$ cat src/rtl/cpu_pkg.sv
// Shared CPU datapath constants, word/ID types and the incrementer result payload.
package cpu_pkg;

  localparam int unsigned WORD_W = 16;
  localparam int unsigned ID_W   = 3;

  localparam logic DIR_INC = 1'b1;
  localparam logic DIR_DEC = 1'b0;

  localparam logic [WORD_W-1:0] WORD_MAX = 16'hFFFF;
  localparam logic [WORD_W-1:0] WORD_MIN = 16'h0000;

  typedef logic [WORD_W-1:0] word_t;
  typedef logic [ID_W-1:0]   id_t;

  typedef struct packed {
    logic  valid;
    id_t   id;
    word_t data;
    logic  wrap;
  } inc_res_t;

  // True when a +1/-1 step on v crosses the word boundary.
  function automatic logic wraps(input word_t v, input logic dir);
    return ((dir == DIR_INC) && (v == WORD_MAX)) ||
           ((dir == DIR_DEC) && (v == WORD_MIN));
  endfunction

endpackage

$ cat src/rtl/incrementer.sv
// Shared 16-bit +1/-1 unit; result is modulo 2^16.
module incrementer
  import cpu_pkg::*;
(
  input  word_t i_in,
  input  logic  i_dir,
  output word_t o_out
);

  assign o_out = (i_dir == DIR_INC) ? (i_in + word_t'(1)) : (i_in - word_t'(1));

endmodule

$ cat src/rtl/inc_arbiter.sv
// Arbitrates NREQ requesters onto one shared incrementer and registers the
// winning result with consumer back-pressure.
module inc_arbiter
  import cpu_pkg::*;
#(
  parameter int unsigned NREQ  = 4,
  parameter int unsigned PRIO0 = 0
) (
  input  logic                   i_clk,
  input  logic                   i_rst_n,
  input  logic [NREQ-1:0]        i_req,
  input  logic [NREQ*WORD_W-1:0] i_val,
  input  logic [NREQ-1:0]        i_dir,
  input  logic                   i_hold,
  output logic [NREQ-1:0]        o_gnt,
  output logic                   o_valid,
  output logic [ID_W-1:0]        o_id,
  output logic [WORD_W-1:0]      o_out,
  output logic                   o_wrap
);

  logic [NREQ-1:0] elig;
  logic [NREQ-1:0] gnt;
  logic            win_found;
  logic            prio_win;
  id_t             win_id;
  id_t             rr_ptr;
  id_t             rr_ptr_nxt;
  logic            accept;
  word_t           sel_val;
  logic            sel_dir;
  word_t           inc_out;
  inc_res_t        res_q;
  inc_res_t        res_d;

  // Requester 0 leaves the round-robin group when it has fixed priority.
  always_comb begin
    elig = i_req;
    if (PRIO0 != 0) begin
      elig[0] = 1'b0;
    end
  end

  // Winner select: priority requester first, then scan from rr_ptr upward
  // (pass 1), wrapping to the low indices below rr_ptr (pass 2).
  always_comb begin
    win_found = 1'b0;
    prio_win  = 1'b0;
    win_id    = '0;
    if ((PRIO0 != 0) && i_req[0]) begin
      win_found = 1'b1;
      prio_win  = 1'b1;
    end else begin
      for (int unsigned k = 0; k < NREQ; k++) begin
        if (!win_found && elig[k] && (id_t'(k) >= rr_ptr)) begin
          win_found = 1'b1;
          win_id    = id_t'(k);
        end
      end
      for (int unsigned k = 0; k < NREQ; k++) begin
        if (!win_found && elig[k]) begin
          win_found = 1'b1;
          win_id    = id_t'(k);
        end
      end
    end
  end

  assign accept = (|i_req) && !(res_q.valid && i_hold);

  // One-hot grant, suppressed while reset is asserted.
  always_comb begin
    gnt = '0;
    for (int unsigned k = 0; k < NREQ; k++) begin
      gnt[k] = i_rst_n && accept && win_found && (win_id == id_t'(k));
    end
  end

  assign o_gnt = gnt;

  // Operand mux steered by the winner index.
  always_comb begin
    sel_val = '0;
    sel_dir = DIR_INC;
    for (int unsigned k = 0; k < NREQ; k++) begin
      if (win_id == id_t'(k)) begin
        sel_val = i_val[k*WORD_W +: WORD_W];
        sel_dir = i_dir[k];
      end
    end
  end

  incrementer u_inc (
    .i_in  (sel_val),
    .i_dir (sel_dir),
    .o_out (inc_out)
  );

  // Pointer moves past each round-robin winner; priority wins leave it alone.
  always_comb begin
    rr_ptr_nxt = rr_ptr;
    if (accept && win_found && !prio_win) begin
      rr_ptr_nxt = (win_id == id_t'(NREQ-1)) ? id_t'(0) : (win_id + id_t'(1));
    end
  end

  // Output register: capture on accept, drain when idle, freeze on stall.
  always_comb begin
    res_d = res_q;
    if (accept) begin
      res_d.valid = 1'b1;
      res_d.id    = win_id;
      res_d.data  = inc_out;
      res_d.wrap  = wraps(sel_val, sel_dir);
    end else if (!(res_q.valid && i_hold)) begin
      res_d.valid = 1'b0;
    end
  end

  always_ff @(posedge i_clk or negedge i_rst_n) begin
    if (!i_rst_n) begin
      res_q  <= '0;
      rr_ptr <= '0;
    end else begin
      res_q  <= res_d;
      rr_ptr <= rr_ptr_nxt;
    end
  end

  assign o_valid = res_q.valid;
  assign o_id    = res_q.id;
  assign o_out   = res_q.data;
  assign o_wrap  = res_q.wrap;

endmodule

$ cat config.mk
export PLATFORM = ihp-sg13g2
export DESIGN_NAME = inc_arbiter
export DESIGN_NICKNAME = d
export VERILOG_FILES = /design/src/rtl/cpu_pkg.sv /design/src/rtl/incrementer.sv /design/src/rtl/inc_arbiter.sv
export SDC_FILE = /design/constraint.sdc
export NUM_CORES = 1
export LEC_CHECK = 0
export ABC_AREA = 1
export BUFFER_PORTS_ARGS = -buffer_cell sg13g2_buf_4
export CAP_MARGIN = 20
export CORE_AREA = 18 18 110 113
export DETAILED_ROUTE_END_ITERATION = 8
export DIE_AREA = 0 0 128 131
export PLACE_DENSITY = 0.86
export SKIP_LAST_GASP = 1
export SLEW_MARGIN = 20
export SYNTH_ARGS = -nofsm -noshare
export SYNTH_HDL_FRONTEND = slang
export SYNTH_SLANG_ARGS = --single-unit
$ cat constraint.sdc
create_clock -name i_clk -period 2.17 [get_ports i_clk]
set_input_delay 0.1085 -clock i_clk [delete_from_list [all_inputs] [get_ports i_clk]]
set_output_delay 0.1085 -clock i_clk [all_outputs]
set_load 0.02 [all_outputs]
$ cat ihp-sg13g2_excerpts/config.mk
# Excerpt of ihp-sg13g2/config.mk
# The design's config.mk overrides what is set with ?=.
export DONT_USE_CELLS += \
sg13g2_lgcp_1 \
sg13g2_sighold \
sg13g2_slgcp_1 \
sg13g2_dfrbp_2
export IO_PLACER_V ?= Metal2
export IO_PLACER_H ?= Metal3
export MIN_ROUTING_LAYER    ?= Metal2
export MAX_ROUTING_LAYER    ?= Metal5
$ cat ihp-sg13g2_excerpts/tech.lef
# Excerpt of ihp-sg13g2/lef/sg13g2_tech.lef
LAYER Metal1
  TYPE ROUTING ;
  DIRECTION HORIZONTAL ;
  PITCH 0.42 ;
  WIDTH 0.16 ;
END Metal1
LAYER Metal2
  TYPE ROUTING ;
  DIRECTION VERTICAL ;
  PITCH 0.48 ;
  WIDTH 0.20 ;
END Metal2
LAYER Metal3
  TYPE ROUTING ;
  DIRECTION HORIZONTAL ;
  PITCH 0.42 ;
  WIDTH 0.20 ;
END Metal3
LAYER Metal4
  TYPE ROUTING ;
  DIRECTION VERTICAL ;
  PITCH 0.48 ;
  WIDTH 0.20 ;
END Metal4
LAYER Metal5
  TYPE ROUTING ;
  DIRECTION HORIZONTAL ;
  PITCH 0.42 ;
  WIDTH 0.20 ;
END Metal5
# Excerpt of ihp-sg13g2/lef/sg13g2_stdcell.lef
SITE CoreSite
  CLASS CORE ;
  SIZE 0.48 BY 3.78 ;
END CoreSite
$ cat ihp-sg13g2_excerpts/setRC.tcl
# Excerpt of ihp-sg13g2/setRC.tcl
# Resistance in kohm and capacitance in pF, per um of wire. Final timing uses extracted values instead.
set_layer_rc -layer Metal2 -resistance 2.53519E-03 -capacitance 1.69121E-04
set_layer_rc -layer Metal3 -resistance 1.54329E-03 -capacitance 1.82832E-04
set_layer_rc -layer Metal4 -resistance 6.31424E-04 -capacitance 1.66454E-04
set_layer_rc -layer Metal5 -resistance 6.84051E-04 -capacitance 8.57431E-05
set_wire_rc -signal -resistance 2.07259E-03 -capacitance 1.73072E-04
set_wire_rc -clock -resistance 2.48603E-03 -capacitance 1.44812E-04
$ cat ihp-sg13g2_excerpts/cells.lib
/* An excerpt, not the whole library; the values are those that the flow read. It holds, for a
   selection of cell families, the type with the most total area after synthesis of the first run.
   Some cells of the worst setup path after layout of the first run are included. Delay tables are
   given for some arcs of that path, cut to the rows and columns near its slews and loads. Other
   cells, attributes and tables are omitted. */
/* ihp-sg13g2/lib/sg13g2_stdcell_typ_1p20V_25C.lib */
library (sg13g2_stdcell_typ_1p20V_25C) {
  delay_model : table_lookup;
  capacitive_load_unit (1,pf);
  leakage_power_unit : "1pW";
  time_unit : "1ns";
  voltage_unit : "1V";
  input_threshold_pct_fall : 50;
  input_threshold_pct_rise : 50;
  nom_temperature : 25;
  nom_voltage : 1.2;
  output_threshold_pct_fall : 50;
  output_threshold_pct_rise : 50;
  slew_lower_threshold_pct_fall : 20;
  slew_lower_threshold_pct_rise : 20;
  slew_upper_threshold_pct_fall : 80;
  slew_upper_threshold_pct_rise : 80;
  operating_conditions (sg13g2_stdcell_typ_1p20V_25C) {
    process : 1;
    temperature : 25;
    voltage : 1.2;
  }
  lu_table_template (TIMING_DELAY_7x7ds1) {
    variable_1 : input_net_transition;
    variable_2 : total_output_net_capacitance;
  }
  cell (sg13g2_a21oi_1) {
    area : 9.072;
    cell_leakage_power : 114.477;
    pin (Y) {
      direction : "output";
      function : "!((A1*A2)+B1)";
    }
    pin (A1) {
      direction : "input";
      capacitance : 0.00301392;
    }
    pin (A2) {
      direction : "input";
      capacitance : 0.00304949;
    }
    pin (B1) {
      direction : "input";
      capacitance : 0.00287829;
    }
  }
  cell (sg13g2_buf_1) {
    area : 7.2576;
    pin (X) {
      direction : "output";
      function : "A";
      timing () {
        related_pin : "A";
        timing_sense : positive_unate;
        timing_type : combinational;
        cell_fall (TIMING_DELAY_7x7ds1) {
          index_1 ("0.0186, 0.0966, 0.174");
          index_2 ("0.001, 0.0234");
          values ( \
            "0.0526983, 0.107891", \
            "0.0854813, 0.142136", \
            "0.105421, 0.163464" \
          );
        }
      }
    }
    pin (A) {
      direction : "input";
      capacitance : 0.00226339;
    }
  }
  cell (sg13g2_dfrbpq_1) {
    area : 48.9888;
    cell_leakage_power : 510.516;
    pin (Q) {
      direction : "output";
      function : "IQ";
    }
    pin (CLK) {
      direction : "input";
      capacitance : 0.00276968;
    }
    pin (D) {
      direction : "input";
      capacitance : 0.00141962;
    }
    pin (RESET_B) {
      direction : "input";
      capacitance : 0.00508666;
    }
    ff (IQ,IQN) {
      clear : "RESET_B'";
      clocked_on : "CLK";
      next_state : "D";
    }
  }
  cell (sg13g2_dfrbpq_2) {
    area : 50.8032;
    pin (Q) {
      direction : "output";
      function : "IQ";
      timing () {
        related_pin : "CLK";
        timing_sense : non_unate;
        timing_type : rising_edge;
        cell_fall (TIMING_DELAY_7x7ds1) {
          index_1 ("0.0186, 0.0966");
          index_2 ("0.001, 0.0468, 0.078");
          values ( \
            "0.166796, 0.229169, 0.264228", \
            "0.204373, 0.266674, 0.301771" \
          );
        }
      }
    }
    pin (CLK) {
      direction : "input";
      capacitance : 0.00277906;
    }
    pin (D) {
      direction : "input";
      capacitance : 0.00142328;
    }
    pin (RESET_B) {
      direction : "input";
      capacitance : 0.00513072;
    }
    ff (IQ,IQN) {
      clear : "RESET_B'";
      clocked_on : "CLK";
      next_state : "D";
    }
  }
  cell (sg13g2_nand2_1) {
    area : 7.2576;
    cell_leakage_power : 81.2456;
    pin (Y) {
      direction : "output";
      function : "!(A*B)";
    }
    pin (A) {
      direction : "input";
      capacitance : 0.00288593;
    }
    pin (B) {
      direction : "input";
      capacitance : 0.00297812;
    }
  }
  cell (sg13g2_nand2_2) {
    area : 10.8864;
    pin (Y) {
      direction : "output";
      function : "!(A*B)";
      timing () {
        related_pin : "A";
        timing_sense : negative_unate;
        timing_type : combinational;
        cell_fall (TIMING_DELAY_7x7ds1) {
          index_1 ("0.0186, 0.0966, 0.174");
          index_2 ("0.001, 0.0468");
          values ( \
            "0.027759, 0.128487", \
            "0.0486642, 0.169885", \
            "0.0604594, 0.205843" \
          );
        }
      }
    }
    pin (A) {
      direction : "input";
      capacitance : 0.00559162;
    }
    pin (B) {
      direction : "input";
      capacitance : 0.00571313;
    }
  }
  cell (sg13g2_nor2_1) {
    area : 7.2576;
    cell_leakage_power : 82.9235;
    pin (Y) {
      direction : "output";
      function : "!(A+B)";
    }
    pin (A) {
      direction : "input";
      capacitance : 0.00304068;
    }
    pin (B) {
      direction : "input";
      capacitance : 0.00291906;
    }
  }
  cell (sg13g2_nor2b_2) {
    area : 12.7008;
    pin (Y) {
      direction : "output";
      function : "!(A+!B_N)";
      timing () {
        related_pin : "A";
        timing_sense : negative_unate;
        timing_type : combinational;
        cell_fall (TIMING_DELAY_7x7ds1) {
          index_1 ("0.0966, 0.174");
          index_2 ("0.001, 0.0468");
          values ( \
            "0.0392955, 0.122412", \
            "0.0494213, 0.157155" \
          );
        }
      }
    }
    pin (A) {
      direction : "input";
      capacitance : 0.00567165;
    }
    pin (B_N) {
      direction : "input";
      capacitance : 0.00268047;
    }
  }
}
# [Word level (Yosys, flattened, before mapping)]
# Index checks and enable logic that the tools add are counted.
[totals] word_cells=79 register_bits=24 input_bits=75 out_inout_bits=25
[op_classes] reduce_logical=34 add_sub_neg=3 bitwise_logic=1 n_eq_ne=5 mux=27 magnitude_cmp=4
[op_table] cell="$mux W16" n=5
[op_table] cell="$logic_and A1 B1 Y1" n=22
[op_table] cell="$mux W3" n=7
[op_table] cell="$add A16 B1 Y16 const B" n=1
[op_table] cell="$eq A16 B16 Y1 const B" n=1
[op_table] cell="$logic_not A16 Y1" n=1
[op_table] cell="$sub A16 B1 Y16 const B" n=1
[op_table] cell="$mux W1" n=15
[op_table] cell="$logic_not A1 Y1" n=8
[op_table] cell="$eq A3 B2 Y1 const B" n=2
[op_table] cell="$ge A1 B3 Y1 const A" n=2
[op_table] cell="$ge A2 B3 Y1 const A" n=2
[op_table] cell="$reduce_or A4 Y1" n=1
[op_table] cell="$add A3 B1 Y3 const B" n=1
[op_table] cell="$eq A3 B1 Y1 const B" n=1
[op_table] cell="$logic_not A3 Y1" n=1
[op_table] cell="$ne A2 B2 Y1 const B" n=1
[op_table] cell="$logic_or A1 B1 Y1" n=1
[op_table] cell="$not A1 Y1" n=1

# [Logic depth before layout (Yosys ltp)]
# Gate-level depths: netlist of the first run.
[logic_depth] depth_word=35 depth_mapped=26

# [Cells and area by module]
# Synthesis of the first run repeated with hierarchy kept, for this count alone.
[unflattened] hier_cells=351 hier_area_um2=4055.1
[modules_own_cells] module="inc_arbiter" cells_each=251 n_inst=1 seq_area_each_um2=1077.8 area_per_inst_um2=3060.8
[modules_own_cells] module="incrementer" cells_each=100 n_inst=1 seq_area_each_um2=0.0 area_per_inst_um2=994.3

# [Worst setup path before layout of the first run]
# No wires, ideal clock.
[synth_timing] path_type="register to register" from="reg rr_ptr[0]" to="reg res_q (netlist bit o_out[15])" synth_period_minus_slack_ns=1.829 setup_ns=0.117 path_stages_with_launch=22 slack_ns=0.341 arrival_ns=1.713 cell_sequence="dfrbpq_1 nand2_2 nand2_2 nand2b_1 nand2_2 nor2b_2 buf_8 nand4_1 a21oi_2 buf_8 xor2_1 nor2b_2 nand3_1 nand2_2 nand2_2 nand2_2 nand2_2 nand3_1 nand2_1 nand2_1 nand3_1 nand2_1"
[synth_via] elab_chain_cells=34 elab_cells_between_ends=51
[synth_lines] element="from (decl)" line_no="inc_arbiter.sv:27" rtl="id_t rr_ptr;"
[synth_lines] element="from (signal assigned)" line_no="inc_arbiter.sv:126" rtl="rr_ptr <= rr_ptr_nxt;"
[synth_lines] element="$ge A1 B3 Y1" line_no="inc_arbiter.sv:55" rtl="if (!win_found && elig[k] && (id_t'(k) >= rr_ptr)) begin"
[synth_lines] element="$logic_and A1 B1 Y1" line_no="inc_arbiter.sv:55"
[synth_lines] element="$mux W1" line_no="inc_arbiter.sv:55"
[synth_lines] element="$logic_not A1 Y1" line_no="inc_arbiter.sv:55"
[synth_lines] element="$logic_and A1 B1 Y1 (2 in a row)" line_no="inc_arbiter.sv:55"
[synth_lines] element="$mux W1" line_no="inc_arbiter.sv:55"
[synth_lines] element="$logic_not A1 Y1" line_no="inc_arbiter.sv:55"
[synth_lines] element="$logic_and A1 B1 Y1 (2 in a row)" line_no="inc_arbiter.sv:55"
[synth_lines] element="[13 not listed]"
[synth_lines] element="$mux W1" line_no="inc_arbiter.sv:61" rtl="if (!win_found && elig[k]) begin"
[synth_lines] element="$logic_not A1 Y1" line_no="inc_arbiter.sv:61"
[synth_lines] element="$logic_and A1 B1 Y1" line_no="inc_arbiter.sv:61"
[synth_lines] element="$mux W3 (*)" line_no="inc_arbiter.sv:61"
[synth_lines] element="$logic_not A3 Y1" line_no="inc_arbiter.sv:86" rtl="if (win_id == id_t'(k)) begin"
[synth_lines] element="$mux W16 (4 in a row)" line_no="inc_arbiter.sv:86"
[synth_lines] element="$sub A16 B1 Y16 / $add A16 B1 Y16 (equally long branches)" line_no="incrementer.sv:10" rtl="assign o_out = (i_dir == DIR_INC) ? (i_in + word_t'(1)) : (i_in - word_t'(1));"
[synth_lines] element="$mux W16 (*)" line_no="incrementer.sv:10"
[synth_lines] element="to (signal assigned)" line_no="inc_arbiter.sv:125" rtl="res_q <= res_d;"
[synth_lines] element="to (decl)" line_no="inc_arbiter.sv:33" rtl="inc_res_t res_q;"
# Every way passes the cells marked *; elsewhere a longest branch is shown, timed or not.
# A chain may end at the register's enable or synchronous reset.

# [Worst setup path in the final report of the first run]
# Same ends and word-level chain as after synthesis.

# [The excerpt's cells in the synthesized netlist of the first run]
[synth_cell_usage] cell_type="dfrbpq_1" n=22 total_area_um2=1077.8
[synth_cell_usage] cell_type="nand2_1" n=72 total_area_um2=522.5
[synth_cell_usage] cell_type="nor2_1" n=35 total_area_um2=254.0
[synth_cell_usage] cell_type="a21oi_1" n=24 total_area_um2=217.7
[synth_cell_usage] cell_type="nand2_2" n=20 total_area_um2=217.7
[synth_cell_usage] cell_type="nor2b_2" n=5 total_area_um2=63.5
[synth_cell_usage] cell_type="buf_1" n=5 total_area_um2=36.3
[synth_cell_usage] cell_type="types not in the excerpt (24)" n=160 total_area_um2=1665.5
[synth_cell_usage] cell_type="all cells" n=343 total_area_um2=4055.1

# [Slew, load and delay along the final worst setup path of the first run]
# Extracted parasitics: loads include the wires, and delays are computed at the effective capacitance, not at the whole load.
[layout_launch] path_type="register to register" launch_clk_at_ns=0.1852
[layout_arcs] cell_type="dfrbpq_2" arc="CLK to Q" edge_in_out="rise to fall" input_wire_delay_ns=0.0000 in_slew_ns=0.0412 fanout=2 load_cap_pF=0.0197 cell_delay_ns=0.2031 t_out_ns=0.3883
[layout_arcs] cell_type="inv_4" arc="A to Y" edge_in_out="fall to rise" input_wire_delay_ns=0.0001 in_slew_ns=0.0428 fanout=2 load_cap_pF=0.0140 cell_delay_ns=0.0318 t_out_ns=0.4203
[layout_arcs] cell_type="nand2_2" arc="A to Y" edge_in_out="rise to fall" input_wire_delay_ns=0.0002 in_slew_ns=0.0253 fanout=2 load_cap_pF=0.0118 cell_delay_ns=0.0538 t_out_ns=0.4743
[layout_arcs] cell_type="nand2_2" arc="A to Y" edge_in_out="fall to rise" input_wire_delay_ns=0.0001 in_slew_ns=0.0465 fanout=1 load_cap_pF=0.0068 cell_delay_ns=0.0364 t_out_ns=0.5108
[layout_arcs] cell_type="nand2_2" arc="A to Y" edge_in_out="rise to fall" input_wire_delay_ns=0.0001 in_slew_ns=0.0285 fanout=5 load_cap_pF=0.0205 cell_delay_ns=0.0743 t_out_ns=0.5851
[layout_arcs] cell_type="nand3_1" arc="B to Y" edge_in_out="fall to rise" input_wire_delay_ns=0.0001 in_slew_ns=0.0721 fanout=1 load_cap_pF=0.0069 cell_delay_ns=0.0679 t_out_ns=0.6531
[layout_arcs] cell_type="nand2_2" arc="B to Y" edge_in_out="rise to fall" input_wire_delay_ns=0.0001 in_slew_ns=0.0549 fanout=1 load_cap_pF=0.0060 cell_delay_ns=0.0562 t_out_ns=0.7094
[layout_arcs] cell_type="nand2_2" arc="A to Y" edge_in_out="fall to rise" input_wire_delay_ns=0.0000 in_slew_ns=0.0337 fanout=7 load_cap_pF=0.0320 cell_delay_ns=0.0716 t_out_ns=0.7811
[layout_arcs] cell_type="buf_8" arc="A to X" edge_in_out="rise to rise" input_wire_delay_ns=0.0007 in_slew_ns=0.0764 fanout=3 load_cap_pF=0.0174 cell_delay_ns=0.0904 t_out_ns=0.8722
[layout_arcs] cell_type="nand2_2" arc="A to Y" edge_in_out="rise to fall" input_wire_delay_ns=0.0003 in_slew_ns=0.0247 fanout=4 load_cap_pF=0.0179 cell_delay_ns=0.0670 t_out_ns=0.9394
[layout_arcs] cell_type="buf_1" arc="A to X" edge_in_out="fall to fall" input_wire_delay_ns=0.0002 in_slew_ns=0.0648 fanout=1 load_cap_pF=0.0058 cell_delay_ns=0.0840 t_out_ns=1.0236
[layout_arcs] cell_type="nand3_1" arc="A to Y" edge_in_out="fall to rise" input_wire_delay_ns=0.0001 in_slew_ns=0.0285 fanout=1 load_cap_pF=0.0035 cell_delay_ns=0.0360 t_out_ns=1.0597
[layout_arcs] cell_type="[3 not listed]"
[layout_arcs] cell_type="a21oi_2" arc="A2 to Y" edge_in_out="fall to rise" input_wire_delay_ns=0.0002 in_slew_ns=0.1206 fanout=3 load_cap_pF=0.0197 cell_delay_ns=0.1421 t_out_ns=1.5458
[layout_arcs] cell_type="nor2b_2" arc="A to Y" edge_in_out="rise to fall" input_wire_delay_ns=0.0003 in_slew_ns=0.1094 fanout=2 load_cap_pF=0.0072 cell_delay_ns=0.0528 t_out_ns=1.5988
[layout_arcs] cell_type="nand3_1" arc="C to Y" edge_in_out="fall to rise" input_wire_delay_ns=0.0000 in_slew_ns=0.0345 fanout=1 load_cap_pF=0.0065 cell_delay_ns=0.0541 t_out_ns=1.6529
[layout_arcs] cell_type="nand2_2" arc="A to Y" edge_in_out="rise to fall" input_wire_delay_ns=0.0000 in_slew_ns=0.0476 fanout=3 load_cap_pF=0.0170 cell_delay_ns=0.0734 t_out_ns=1.7263
[layout_arcs] cell_type="nand2_2" arc="A to Y" edge_in_out="fall to rise" input_wire_delay_ns=0.0002 in_slew_ns=0.0667 fanout=1 load_cap_pF=0.0072 cell_delay_ns=0.0428 t_out_ns=1.7694
[layout_arcs] cell_type="nand2_2" arc="A to Y" edge_in_out="rise to fall" input_wire_delay_ns=0.0001 in_slew_ns=0.0333 fanout=3 load_cap_pF=0.0148 cell_delay_ns=0.0632 t_out_ns=1.8326
[layout_arcs] cell_type="nand2_2" arc="A to Y" edge_in_out="fall to rise" input_wire_delay_ns=0.0002 in_slew_ns=0.0618 fanout=2 load_cap_pF=0.0073 cell_delay_ns=0.0417 t_out_ns=1.8745
[layout_arcs] cell_type="nand3_1" arc="A to Y" edge_in_out="rise to fall" input_wire_delay_ns=0.0000 in_slew_ns=0.0328 fanout=2 load_cap_pF=0.0083 cell_delay_ns=0.0936 t_out_ns=1.9681
[layout_arcs] cell_type="nand2_1" arc="A to Y" edge_in_out="fall to rise" input_wire_delay_ns=0.0001 in_slew_ns=0.0970 fanout=1 load_cap_pF=0.0050 cell_delay_ns=0.0592 t_out_ns=2.0274
[layout_arcs] cell_type="nand2_1" arc="A to Y" edge_in_out="rise to fall" input_wire_delay_ns=0.0000 in_slew_ns=0.0449 fanout=1 load_cap_pF=0.0035 cell_delay_ns=0.0488 t_out_ns=2.0763
[layout_arcs] cell_type="nand3_1" arc="A to Y" edge_in_out="fall to rise" input_wire_delay_ns=0.0000 in_slew_ns=0.0400 fanout=1 load_cap_pF=0.0036 cell_delay_ns=0.0400 t_out_ns=2.1163
[layout_arcs] cell_type="nand2_1" arc="A to Y" edge_in_out="rise to fall" input_wire_delay_ns=0.0000 in_slew_ns=0.0631 fanout=1 load_cap_pF=0.0021 cell_delay_ns=0.0484 t_out_ns=2.1647
[layout_path_end] arrival_ns=2.1647 required_time_ns=2.2437 slack_ns=0.0790

==> results of run 1 <==
[cell families (layout without fill, tap and decap cells)]
kind of cell / after synthesis / count (layout)
flops: 22 / 22
compound gates: 45 / 45
buf+inv: 49 / 194
other cells: 1 / 1
xor+xnor: 20 / 20
simple gates: 206 / 206
[through the flow]
| step | TNS (ns) | utilization | area (µm²) | cells | power, mW |
|---|---|---|---|---|---|
| 6_report | 0 | 0.708 | 5890 | 488 | 3.19 |
| 3_3_place_gp | 0 | 0.657 | 5460 | 451 | 2.72 |
| 3_5_place_dp | 0 | 0.657 | 5460 | 451 | 2.78 |
| 4_1_cts | 0 | 0.667 | 5550 | 458 | 2.95 |
| 2_1_floorplan | 0 | - | 4060 | 343 | 2.24 |
| 5_1_grt | -0.481 | 0.708 | 5890 | 488 | 3.43 |
[power groups by stage]
stage	clock [mW]	sequential [mW]	combinational, mW
finish	0.173	0.873	2.14
global route	0.195	0.890	2.35
CTS	0.177	0.875	1.90
detailed placement	0	0.880	1.90
global placement	0	0.876	1.85
floorplan	0	0.953	1.29
[repair_timing]
item / 4_1_cts / 5_1_grt
setup endpoints to repair: 0 / 10
resized for setup: 0 / 30
setup buffers: 0 / 30
[how the worst max path moves through the flow]
stage | to | slack (ns) | depth (start not counted)
floorplan | o_out[15]$_DFFE_PN0P_ | 0.34 | 21
global route | o_out[13]$_DFFE_PN0P_ | -0.09 | 22
global placement | o_out[15]$_DFFE_PN0P_ | 0.1 | 24
CTS | o_out[15]$_DFFE_PN0P_ | 0.009 | 24
finish | o_out[15]$_DFFE_PN0P_ | 0.08 | 26
detailed placement | o_out[15]$_DFFE_PN0P_ | 0.02 | 24
[sequential cells by signal (all words and copies together) (netlist names)]
register and count:
o_out 16, o_id 2, rr_ptr 2, o_valid 1, o_wrap 1
[layout make-up]
type                    count  area, µm²  share of cell area
inverters                  34        218              0.0370
tie cells                   1       7.26             0.00123
clock buffers               5       72.6              0.0123
flip-flops and latches     22       1080               0.183
multi-input cells         271       2590               0.440
repair buffers            153       1910               0.324
clock inverters             2       10.9             0.00185
[metal layers]
layer / wire (µm) / part of all wire / vias up / GRT usage
Metal2: 5490 / 0.51 / 1157 / 0.203
Metal4: 526 / 0.048 / 0 / 0
Metal3: 4840 / 0.45 / 82 / 0.139
Metal5: 0 / 0 / - / 0
Metal1: - / - / 1406 / -
[critical path, delay by kind of cell (launching register included)]
kind	cells	cell delay, ns
AND/OR/NAND/NOR	22	1.41
AO/OA/AOI/OAI	1	0.14
flip-flops	1	0.20
buffers and inverters	3	0.20
[cells in the final DEF (no fill, tap or decap), drive strengths merged, types with 9 or more instances in the layout]
master  count
nand2      92
xor2        9
xnor2      11
nand3      17
dfrbpq     22
nor2b      28
inv        36
buf       158
o21ai      10
nor2       37
a21oi      25
==> impl_metrics.ini, run 1 <==
[outcome]
status = completed

[grt]
grt_pass1_vias = 2536
grt_pass1_wl_mm = 15.9
grt_max_degree = 9
overflow = 0
track_usage = 0.0841
antenna_found_initial = 0

[logic_synthesis]
synth_top_cell_by_area = dfrbpq_1
synth_mux_area_frac = 0
synth_commonest_cells = 72 x nand2_1, 35 x nor2_1, 28 x inv_1
synth.cell_area_um2 = 4060
synth_flop_cell = dfrbpq_1
yosys.area_share.simple = 0.442
synth-compound-area-share = 0.111
ys_seq_area_frac = 0.266
ys_top_cells_by_area = dfrbpq_1 27%, nand2_1 13%, nor2_1 6.3%
ys_types = 31
syn_inst = 343
synth_xor_area_frac = 0.0716
yosysMostFrequentCell = nand2_1
synth_comb_area_leader = simple AND/OR/NAND/NOR gates
synth_warnings = 1
synth_top_area_share = 0.266
syn_avg_cell_area_um2 = 11.8
ys_seq_elements = 22
syn_nets = 418

[clocking]
clk_path_buf_depth = 2
cts_tree = done
clock-sinks = 22
cts_root_buf = buf_4
clkTransAtPathRegs_ns = 0.04
cts-hold-fix-buffers = 0
cts_buffers = 5
clock_latency_ns = 0.19
htreeDepth = 2

[die]
rows = 24
io_pins = 100
n_tap_cell = 0
die-width_um = 128
initial_utilization = 0.488
dieArea_um2 = 16800
core_um2 = 8320
die_h_um = 131

[power]
clockPowerShare = 0.054
p_leak_nw = 195
p_int_mw = 1.87
ir_drop_mv = 8.33
power_density_nw_per_um2 = 541
p_sw_mw = 1.32
pwr-share-seq = 0.274
comb_power_share = 0.672
switching_share = 0.413

[route]
drt-wirelength-per-cell_um = 22.2
vias = 2645
routed_wirelength_mm = 10.9
ant_nets = 0
avgViaCountPerCell = 5.42
drt_iter0_markers = 137
drc = 0
dr.pass1.iters = 4

[sta]
hold_viol_final = 0
fmax_mhz = 478
fin_crit_sh = 0.964
slew_headroom = 0.884
worst_pin_slew_ns = 0.290
whs_ns = 0.117
period_minus_slack_ns = 2.09
drv_fanout = 0
final-max-slew-violation-count = 0
grt_setup_unrepaired = true
layout_setup_ws_ns = 0.0790
finalSetupViolCount = 0
clock_skew_ns = 0.00190

[hold_path]
min_path_cells = 2
min_path_type = in2reg
hold_end = o_valid$_DFFE_PN0P_
min_from = i_hold

[setup_path]
critPathKind = reg2reg
path_common_cell = nand2_2
startpoint = rr_ptr[0]$_DFFE_PN0P_
slowest_stage = dfrbpq_2
reg2regPathDepth = 26
startpoint_type = register
r2r_start = rr_ptr[0]$_DFFE_PN0P_
r2r-end = o_out[15]$_DFFE_PN0P_
critPathRequiredTime_ns = 2.24
crit_fanout = 7
endpoint_kind = register
regToRegSetupSlack_ns = 0.08
critPathMaxStageDelay_ns = 0.20
timing.critical_path.arrival_ns = 2.16

[place]
place_hpwl_mm = 9.06
place_worst_setup_slack_ns = 0.0219
place_congestion = 0.589
io_buffers = 98

[layout]
drive_gt1_frac = 0.348
antenna_cells = 0
fillers = 437
synthToLayoutAreaGrowth_pct = 45.2
nets = 563

[job]
maxCapViolCount = 0
(Power assumes the default switching activity.)
==> run 2: changes to the inputs <==
Settings changed: ABC_AREA 1 to 0, CORE_AREA 18 18 110 113 to 18 18 113 116, DIE_AREA 0 0 128 131 to 0 0 131 134, PLACE_DENSITY 0.86 to 0.85.
==> run 2 against run 1 <==
  * Design area rose by 1.8%
  * Worst hold slack got worse by 0.0086 ns
  * Total power is 42% lower
  * Register-to-register slack better by 0.08 ns
  * Sequential cell count did not move
  * First-iteration DRC count is 110% higher
  * Non-clock buffer count down 8
  * Sequential power is 15% lower
  * Cell count down 1.2%
  * Combinational power down 57%
  * Routed wire length up 16%
  * Highest routed layer is now Metal5
==> impl_metrics.ini, run 2 <==
[clocking]
htreeDepth = 2
clkTransAtPathRegs_ns = 0.05
clock_latency_ns = 0.19
cts_root_buf = buf_4
cts_buffers = 5
cts_tree = done
clk_path_buf_depth = 2
clock-sinks = 22

[grt]
grt_max_degree = 9
grt_pass1_vias = 2922
antenna_found_initial = 0
track_usage = 0.0960
grt_pass1_wl_mm = 19.0
overflow = 0

[layout]
largest_register_ffs = 16
nets = 557
fillers = 480
stdcell_area_um2 = 6000
drive_gt1_frac = 0.261
layout_commonest_cell = buf_4
antenna_cells = 0
final_cells = 482
mostFrequentLayoutCells = 104 x buf_4, 55 x nand2_1, 39 x buf_1
synthToLayoutAreaGrowth_pct = 38.6

[place]
post-place-cells = 456
dpl_cell_area_um2 = 5730
io_buffers = 98
place_congestion = 0.610
place_hpwl_mm = 10.5

[logic_synthesis]
synth_comb_area_leader = simple AND/OR/NAND/NOR gates
yosys.area_share.simple = 0.411
synth_mux_area_frac = 0.0168
yosysMostFrequentCell = nand2_1
synth.cell_area_um2 = 4330
ys_top_cells_by_area = dfrbpq_1 25%, nand2_1 9.4%, o21ai_1 8.0%
ys_seq_elements = 22
ys_types = 37
synth_top_area_share = 0.249
synth_warnings = 1
ys_seq_area_frac = 0.249
syn_nets = 426
synth_commonest_cells = 56 x nand2_1, 38 x o21ai_1, 31 x nand3_1
synth_xor_area_frac = 0.0403
synth_top_cell_by_area = dfrbpq_1
synth-compound-area-share = 0.218
syn_inst = 351
synth_flop_cell = dfrbpq_1
syn_avg_cell_area_um2 = 12.3

[route]
vias = 3090
drt_iter0_markers = 294
ant_nets = 0
routed_wirelength_mm = 12.6
drc = 0
dr.pass1.iters = 4
avgViaCountPerCell = 6.41
drt-wirelength-per-cell_um = 26.2

[sta]
period_minus_slack_ns = 2.01
slew_headroom = 0.853
tns_ns = 0
fmax_mhz = 497
clock_skew_ns = 0.00662
worst_pin_slew_ns = 0.370
fin_crit_sh = 0.927
final-max-slew-violation-count = 0
drv_fanout = 0
grt_setup_unrepaired = true
finalSetupViolCount = 0
hold_viol_final = 0

[hold_path]
min_path_cells = 3
min_from = i_hold
hold_end = o_valid$_DFFE_PN0P_
min_path_type = in2reg

[job]
maxCapViolCount = 0

[die]
dieArea_um2 = 17600
die-width_um = 131
io_pins = 100
rows = 25
die_h_um = 134
initial_utilization = 0.484
n_tap_cell = 0
core_um2 = 8940

[setup_path]
startpoint_type = register
r2r_start = rr_ptr[1]$_DFFE_PN0P_
critPathKind = reg2reg
critPathRequiredTime_ns = 2.23
reg2regPathDepth = 13
crit_fanout = 7
endpoint_kind = register
regToRegSetupSlack_ns = 0.16
timing.critical_path.arrival_ns = 2.08
r2r-end = o_out[9]$_DFFE_PN0P_

[power]
power_density_nw_per_um2 = 307
fin_total_pwr_mw = 1.84
p_leak_nw = 223
ir_drop_mv = 2.93

[outcome]
status = completed
==> run 2: final cells by class <==
cell class / count / area [µm²] / area share
tie: 1 / 7.26 / 0.00121
multi-input combinational: 300 / 3000 / 0.500
inverter: 7 / 39.9 / 0.00666
clock inverter: 2 / 10.9 / 0.00182
sequential: 22 / 1080 / 0.180
clock buffer: 5 / 72.6 / 0.0121
timing repair buffer: 145 / 1780 / 0.297
==> run 2: routing by layer <==
| metal | routed length, µm | part of all wire | GRT usage |
|---|---|---|---|
| Metal5 | 24 | 0.0019 | 0 |
| Metal3 | 5660 | 0.45 | 0.151 |
| Metal2 | 6020 | 0.48 | 0.241 |
| Metal4 | 903 | 0.072 | 0.00551 |
==> run 2: cell families after synthesis <==
logic type,Yosys count
other,1
XOR/XNOR,12
flip-flops,22
multiplexers,4
AND/OR/NAND/NOR,190
AO/OA/AOI/OAI,94
buffers and inverters,28
==> run 2: where the power goes <==
part / internal (mW) / switching (mW)
sequential: 0.697 / 0.0479
clock: 0.0877 / 0.0906
combinational: 0.419 / 0.496
total: 1.20 / 0.634
==> run 2: worst max-delay path by stage <==
stage                                      from                     to  slack [ns]  cells after the start
after floorplan           rr_ptr[1]$_DFFE_PN0P_     o_wrap$_DFFE_PN0P_        0.44                     11
after global placement    rr_ptr[0]$_DFFE_PN0P_  o_out[13]$_DFFE_PN0P_        0.01                     10
after detailed placement  rr_ptr[0]$_DFFE_PN0P_  o_out[13]$_DFFE_PN0P_       -0.03                     10
after CTS                 rr_ptr[1]$_DFFE_PN0P_  o_out[13]$_DFFE_PN0P_        0.07                     12
after global routing      rr_ptr[1]$_DFFE_PN0P_  o_out[13]$_DFFE_PN0P_       -0.05                     13
final                     rr_ptr[1]$_DFFE_PN0P_   o_out[9]$_DFFE_PN0P_        0.16                     13
==> run 2: timing repair <==
action,in CTS,in global routing
gates resized for setup,0,8
pin swaps,1,7
endpoints found under the setup margin,1,11
setup buffers,3,16
hold buffers,0,0
==> run 2: stage by stage <==
| step | worst slack [ns] | hold WS [ns] | util |
|---|---|---|---|
| floorplan | 0.443 | 0.206 | - |
| global placement | 0.0146 | 0.276 | 0.641 |
| detailed placement | -0.0348 | 0.279 | 0.641 |
| CTS | 0.0668 | 0.0960 | 0.653 |
| global route | -0.0548 | 0.0903 | 0.671 |
| finish | 0.158 | 0.108 | 0.671 |
==> run 2: worst max-delay path: stages (launching register included) <==
cell	delay (ns)
dfrbpq_2	0.23
buf_2	0.13
nand2b_1	0.10
o21ai_1	0.15
buf_2	0.15
buf_1	0.12
o21ai_1	0.10
nand3_1	0.11
nand3_1	0.10
a221oi_1	0.29
buf_1	0.14
a22oi_1	0.07
xor2_1	0.12
o21ai_1	0.08
